<file path="config.mk">
export PLATFORM = ihp-sg13g2
export DESIGN_NAME = count_seq_ctrl
export DESIGN_NICKNAME = d
export VERILOG_FILES = /design/src/rtl/count_seq_ctrl.sv
export SDC_FILE = /design/constraint.sdc
export NUM_CORES = 1
export LEC_CHECK = 0
export BUFFER_PORTS_ARGS = -buffer_cell sg13g2_buf_2
export CAP_MARGIN = 20
export CORE_AREA = 18 18 81 84
export CTS_CLUSTER_SIZE = 5
export DETAILED_ROUTE_END_ITERATION = 10
export DIE_AREA = 0 0 99 102
export PLACE_DENSITY = 0.43
export SYNTH_ARGS = -nofsm -noshare
export SYNTH_HDL_FRONTEND = slang
export SYNTH_SLANG_ARGS = --single-unit
export TNS_END_PERCENT = 30
</file>
<file path="constraint.sdc">
create_clock -name clk -period 1.1 [get_ports clk]
set_clock_uncertainty 0.15 [all_clocks]
set_input_delay 0.22 -clock clk [delete_from_list [all_inputs] [get_ports clk]]
set_output_delay 0.22 -clock clk [all_outputs]
set_load 0.1 [all_outputs]
</file>
<file path="src/rtl/count_seq_ctrl.sv">
// Command sequencer driving an external load/en/sel up/down counter.
// Optional RUN-phase watchdog enabled by defining COUNT_SEQ_TMO_EN.
module count_seq_ctrl #(
    parameter int W       = 4,
    parameter int TMO_CYC = 2**W + 4
) (
    input  logic         clk,
    input  logic         reset,
    input  logic         cmd_valid,
    output logic         cmd_ready,
    input  logic         cmd_dir,
    input  logic [W-1:0] cmd_start,
    input  logic [W-1:0] cmd_end,
    input  logic         abort,
    input  logic [W-1:0] cnt_q,
    output logic         cnt_load,
    output logic [W-1:0] cnt_d,
    output logic         cnt_en,
    output logic         cnt_sel,
    output logic         busy,
    output logic         done,
    output logic         err
);

    typedef enum logic [1:0] {
        IDLE,
        LOAD,
        RUN,
        DONE
    } state_t;

    state_t         state;
    state_t         state_nxt;
    logic           dir_r;
    logic [W-1:0]   start_r;
    logic [W-1:0]   end_r;
    logic           match;
    logic           tmo_hit;

    assign match = (cnt_q == end_r);

`ifdef COUNT_SEQ_TMO_EN
    localparam int TW = $clog2(TMO_CYC + 1);
    localparam logic [TW-1:0] TMO_LIM = TW'(TMO_CYC);

    logic [TW-1:0] run_cnt;

    // counts completed RUN cycles; held at zero outside RUN
    always_ff @(posedge clk or negedge reset) begin
        if (!reset) begin
            run_cnt <= '0;
        end else if (state != RUN) begin
            run_cnt <= '0;
        end else if (run_cnt != TMO_LIM) begin
            run_cnt <= run_cnt + 1'b1;
        end
    end

    assign tmo_hit = (state == RUN) && (run_cnt == TMO_LIM);
`else
    assign tmo_hit = 1'b0;
`endif

    always_ff @(posedge clk or negedge reset) begin
        if (!reset) begin
            state   <= IDLE;
            dir_r   <= 1'b0;
            start_r <= '0;
            end_r   <= '0;
        end else begin
            state <= state_nxt;
            if (state == IDLE && cmd_valid) begin
                dir_r   <= cmd_dir;
                start_r <= cmd_start;
                end_r   <= cmd_end;
            end
        end
    end

    always_comb begin
        state_nxt = state;
        cnt_load  = 1'b0;
        cnt_en    = 1'b0;
        err       = 1'b0;
        unique case (state)
            IDLE: begin
                if (cmd_valid) state_nxt = LOAD;
            end
            LOAD: begin
                cnt_load  = ~abort;
                state_nxt = abort ? IDLE : RUN;
            end
            RUN: begin
                // priority: abort, then match, then watchdog
                if (abort) begin
                    state_nxt = IDLE;
                end else if (match) begin
                    state_nxt = DONE;
                end else if (tmo_hit) begin
                    err       = 1'b1;
                    state_nxt = IDLE;
                end else begin
                    cnt_en = 1'b1;
                end
            end
            DONE: begin
                state_nxt = IDLE;
            end
            default: begin
                state_nxt = IDLE;
            end
        endcase
    end

    // load value and direction stay on the last latched command
    assign cnt_d     = start_r;
    assign cnt_sel   = dir_r;
    assign cmd_ready = (state == IDLE);
    assign busy      = (state != IDLE);
    assign done      = (state == DONE);

endmodule

</file>
======== Yosys cells after proc, flatten, opt, wreduce, memory -nomap -nowiden ========
Cells that the tools add are included.
word-level totals
  bits in registers ....................... 11
  word-level logic and storage cells ...... 24
  output and inout port bits .............. 11
cells by class
  bitwise operators ....................... 1
  equal/unequal tests ..................... 6
  multiplexer cells ....................... 9
  reductions and logical operators ........ 4
operator list
  operator            count
  $mux 2              4
  $pmux 2 s4          1
  $eq 2x2->1 const B  2
  $eq 4x4->1          1
  $mux 1              4
  $ne 3x3->1 const B  1
  $eq 2x1->1 const B  1
  $logic_not 2->1     1
  $ne 2x2->1 const B  1
  $reduce_and 2->1    1
  $reduce_bool 2->1   1
  $logic_and 1x1->1   1
  $not 1->1           1

======== Depth between registers and ports, before layout ========
  depth in word-level cells ............... 4
  depth in mapped cells ................... 4
  gate-level depth less buffers ........... 3

======== Least setup slack after synthesis ========
No wires, ideal clock.
  kind .................................... reg-to-output
  start point ............................. register state[0]
  end point ............................... output port busy
  cell stages (with the launch flop) ...... 3
  data arrival time ....................... 1013 ps
  path slack .............................. -283 ps
  path buffers ............................ 0
  cell sequence ........................... dfrbpq_1 > nor2_2 > inv_1
on the way
  longest elaborated chain between the ends .. 1
RTL lines
  element                 line  source
  start, declared         32    state_t state;
  start signal, assigned  71    state <= state_nxt;
  $reduce_bool 2->1       119   assign busy = (state != IDLE);
  end, declared           20    output logic busy,
No other way between the ends.

======== Worst setup path after layout ========
  start point ............................. register state[0]
  end point ............................... output port cnt_en
on the way
  longest elaborated chain between the ends .. 2
RTL lines
  element        line  source
  $eq 2x2->1     85    unique case (state)
  $mux 1         85
  end, declared  18    output logic cnt_en,
No other way between the ends.

==> results.json <==
{
  "status": "finished, violations left",
  "violations": "negative setup slack",
  "synth_common_cells": "dfrbpq_1 (11), mux2_1 (9), xor2_1 (4)",
  "hold_path_class": "in2reg",
  "relSlewSlack_pct": 91.4,
  "avgViaCountPerCell": 4.76,
  "startpoint": "state[0]",
  "drt-initial-drc-count": 5,
  "worstPathMaxFanout": 4,
  "rows": 17,
  "grt_overflow": 0,
  "synth_mux_area_share_pct": 17.8,
  "die_y_um": 102,
  "place_ws_ns": -0.0394,
  "r2r-start": "state[1]",
  "cp-end-kind": "primary output",
  "grt_pass1_wl_um": 2760,
  "clock_sinks": 11,
  "yosysTopAreaCell": "dfrbpq_1",
  "die_width_um": 99,
  "synth_top_area_share_pct": 58.6,
  "syn-mean-instance-area_um2": 23.6,
  "reg2regPathDepth": 4,
  "synth_cell_types": 16,
  "fillCellCount": 262,
  "irDropWorstVdd_v": 0.00257,
  "syn-num-nets": 56,
  "synth.area.top_cells": "dfrbpq_1 (59%), mux2_1 (18%), xor2_1 (6.3%)",
  "num_vias": 338,
  "clk_pin_slew_ns": 0.07,
  "synth_comb_area_leader": "multiplexers",
  "coreArea_mm2": 0.00401,
  "drc": 0,
  "reg2reg_slack_ns": 0.10,
  "criticalPathCategory": "reg2out",
  "p_leak_uw": 0.180,
  "grt_max_degree": 7,
  "min_to": "state[1]",
  "hold_buffers": 0,
  "finalHoldViolCount": 0,
  "seq_area_um2": 546,
  "clock_latency_ns": 0.17,
  "dr.pass1.iters": 3,
  "synth_flop_cell": "dfrbpq_1",
  "clk_path_buf_depth": 2,
  "postRouteWirelength_um": 1820,
  "setup_slack_ns": -0.126,
  "io_buffers": 26,
  "timing.fmax_ghz": 0.816,
  "grt_pass1_vias": 421,
  "setup_viol": 1,
  "holdPathStages": 2,
  "p_per_area_mw_per_mm2": 1030,
  "wl_per_cell_um": 25.6,
  "r2r-end": "cnt_d[3]",
  "rsz0062_at_grt": "true",
  "synth_simple_gate_area_share_pct": 10.3,
  "drive_gt1_share_pct": 59.2,
  "ant_nets": 0,
  "syn_inst": 39,
  "drv_cap": 0,
  "start_kind": "flip-flop",
  "ys_seq_area_share_pct": 58.6,
  "nWellTaps": 0,
  "min_from": "abort",
  "io_pins": 28,
  "n_antenna_cell": 0,
  "nNetsFinal": 89,
  "cts_root_buffer": "buf_2",
  "globalplace.congestion": 0.480,
  "final_area_mm2": 0.00129,
  "syn_to_final_growth_pct": 40.0,
  "place_area_mm2": 0.00121,
  "cts_made_buffers": 3,
  "fanout_violations": 0,
  "dp_hpwl_um": 1480,
  "antenna_found_initial": 0,
  "yosysWarnings": 1,
  "dieArea_mm2": 0.0101,
  "dp_cells": 66,
  "yosys.area_share.xor_xnor_pct": 6.31,
  "maxSlewViolCount": 0,
  "tightest_slew_ns": 0.215,
  "cts_tree": "done",
  "initial_core_util_pct": 22.9,
  "multi_input_area_um2": 350,
  "worst_ep_arrival_time_ns": 0.86,
  "yosys_register_bits": 11,
  "final_cells": 71,
  "grt_usage_pct": 2.67,
  "yosysMostFrequentCell": "dfrbpq_1",
  "synth-compound-area-share_pct": 2.37,
  "post-route-period-util_pct": 111,
  "netlist_area_um2": 920,
  "period_needed_ns": 1.23,
  "htree_num_levels": 1,
  "crit_required_ns": 0.73
}
==> registers in the layout (all words and copies together), names as in the netlist <==
signal	count
cnt_d	4
end_r	4
state	2
cnt_sel	1
==> routing by layer <==
metal | up-vias | global-route usage (%) | wire length (um)
Metal5 | - | 0 | 0
Metal4 | 0 | 0 | 14
Metal3 | 2 | 4.31 | 807
Metal2 | 136 | 6.58 | 997
Metal1 | 200 | - | -
==> power by group <==
| group | switching [uW] | internal [uW] |
|---|---|---|
| clock | 88.6 | 57.4 |
| sequential | 34.1 | 661 |
| combinational | 323 | 167 |
==> area by class of cell <==
| type | instances | share of cell area (%) |
|---|---|---|
| inverters | 1 | 0.563 |
| multi-input cells | 24 | 27.2 |
| clock inverters | 1 | 0.423 |
| repair buffers | 30 | 26.8 |
| clock buffers | 3 | 2.11 |
| flip-flops and latches | 11 | 42.4 |
| tie cells | 1 | 0.563 |
==> timing repair <==
action                                  in CTS  in global routing
pin swaps                                    1                  0
gates resized for setup                      3                  4
setup buffers                                1                  0
endpoints found under the setup margin       2                  4
==> worst max-delay path, cell delays in order (launching register included) <==
cell and delay [ns]:
dfrbpq_2 0.21, nand2b_1 0.10, nor2_1 0.09, nor2b_2 0.17, buf_16 0.11
==> how the worst max path moves through the flow <==
stage               depth (start not counted)       end  slack (ns)
floorplan                                   4  cnt_d[0]       -0.17
global placement                            5    cnt_en       -0.04
detailed placement                          5    cnt_en       -0.04
CTS                                         4    cnt_en       -0.14
global route                                4    cnt_en       -0.20
finish                                      4    cnt_en       -0.13
==> cell families (layout without fill, tap and decap cells) <==
family / after synthesis / count (layout)
flip-flops: 11 / 11
multiplexers: 9 / 9
AND/OR/NAND/NOR: 9 / 9
XOR/XNOR: 4 / 4
buffers and inverters: 3 / 35
AO/OA/AOI/OAI: 2 / 2
other: 1 / 1
==> through the flow <==
stage	hold WS [ns]	power, uW	setup TNS (ns)	util, %
6_report	0.0299	1330	-0.126	32.1
5_1_grt	0.0349	1380	-0.195	32.1
4_1_cts	0.0278	1330	-0.138	31.5
3_5_place_dp	0.161	1180	-0.0394	30.3
3_3_place_gp	0.158	1180	-0.0411	30.3
2_1_floorplan	0.123	1070	-1.71	-
==> placed cells by master (no fill, tap or decap) <==
cell type / n
a21o_1: 1
a21oi_1: 1
and2_1: 1
and2_2: 1
buf_1: 2
buf_16: 1
buf_2: 26
buf_4: 2
buf_8: 2
dfrbpq_1: 7
dfrbpq_2: 4
inv_1: 1
inv_2: 1
mux2_1: 9
nand2b_1: 1
nand2b_2: 1
nor2_1: 1
nor2_2: 2
nor2b_2: 1
nor4_2: 1
tielo: 1
xor2_1: 4
No activity file was read; power rests on OpenSTA's default activity.
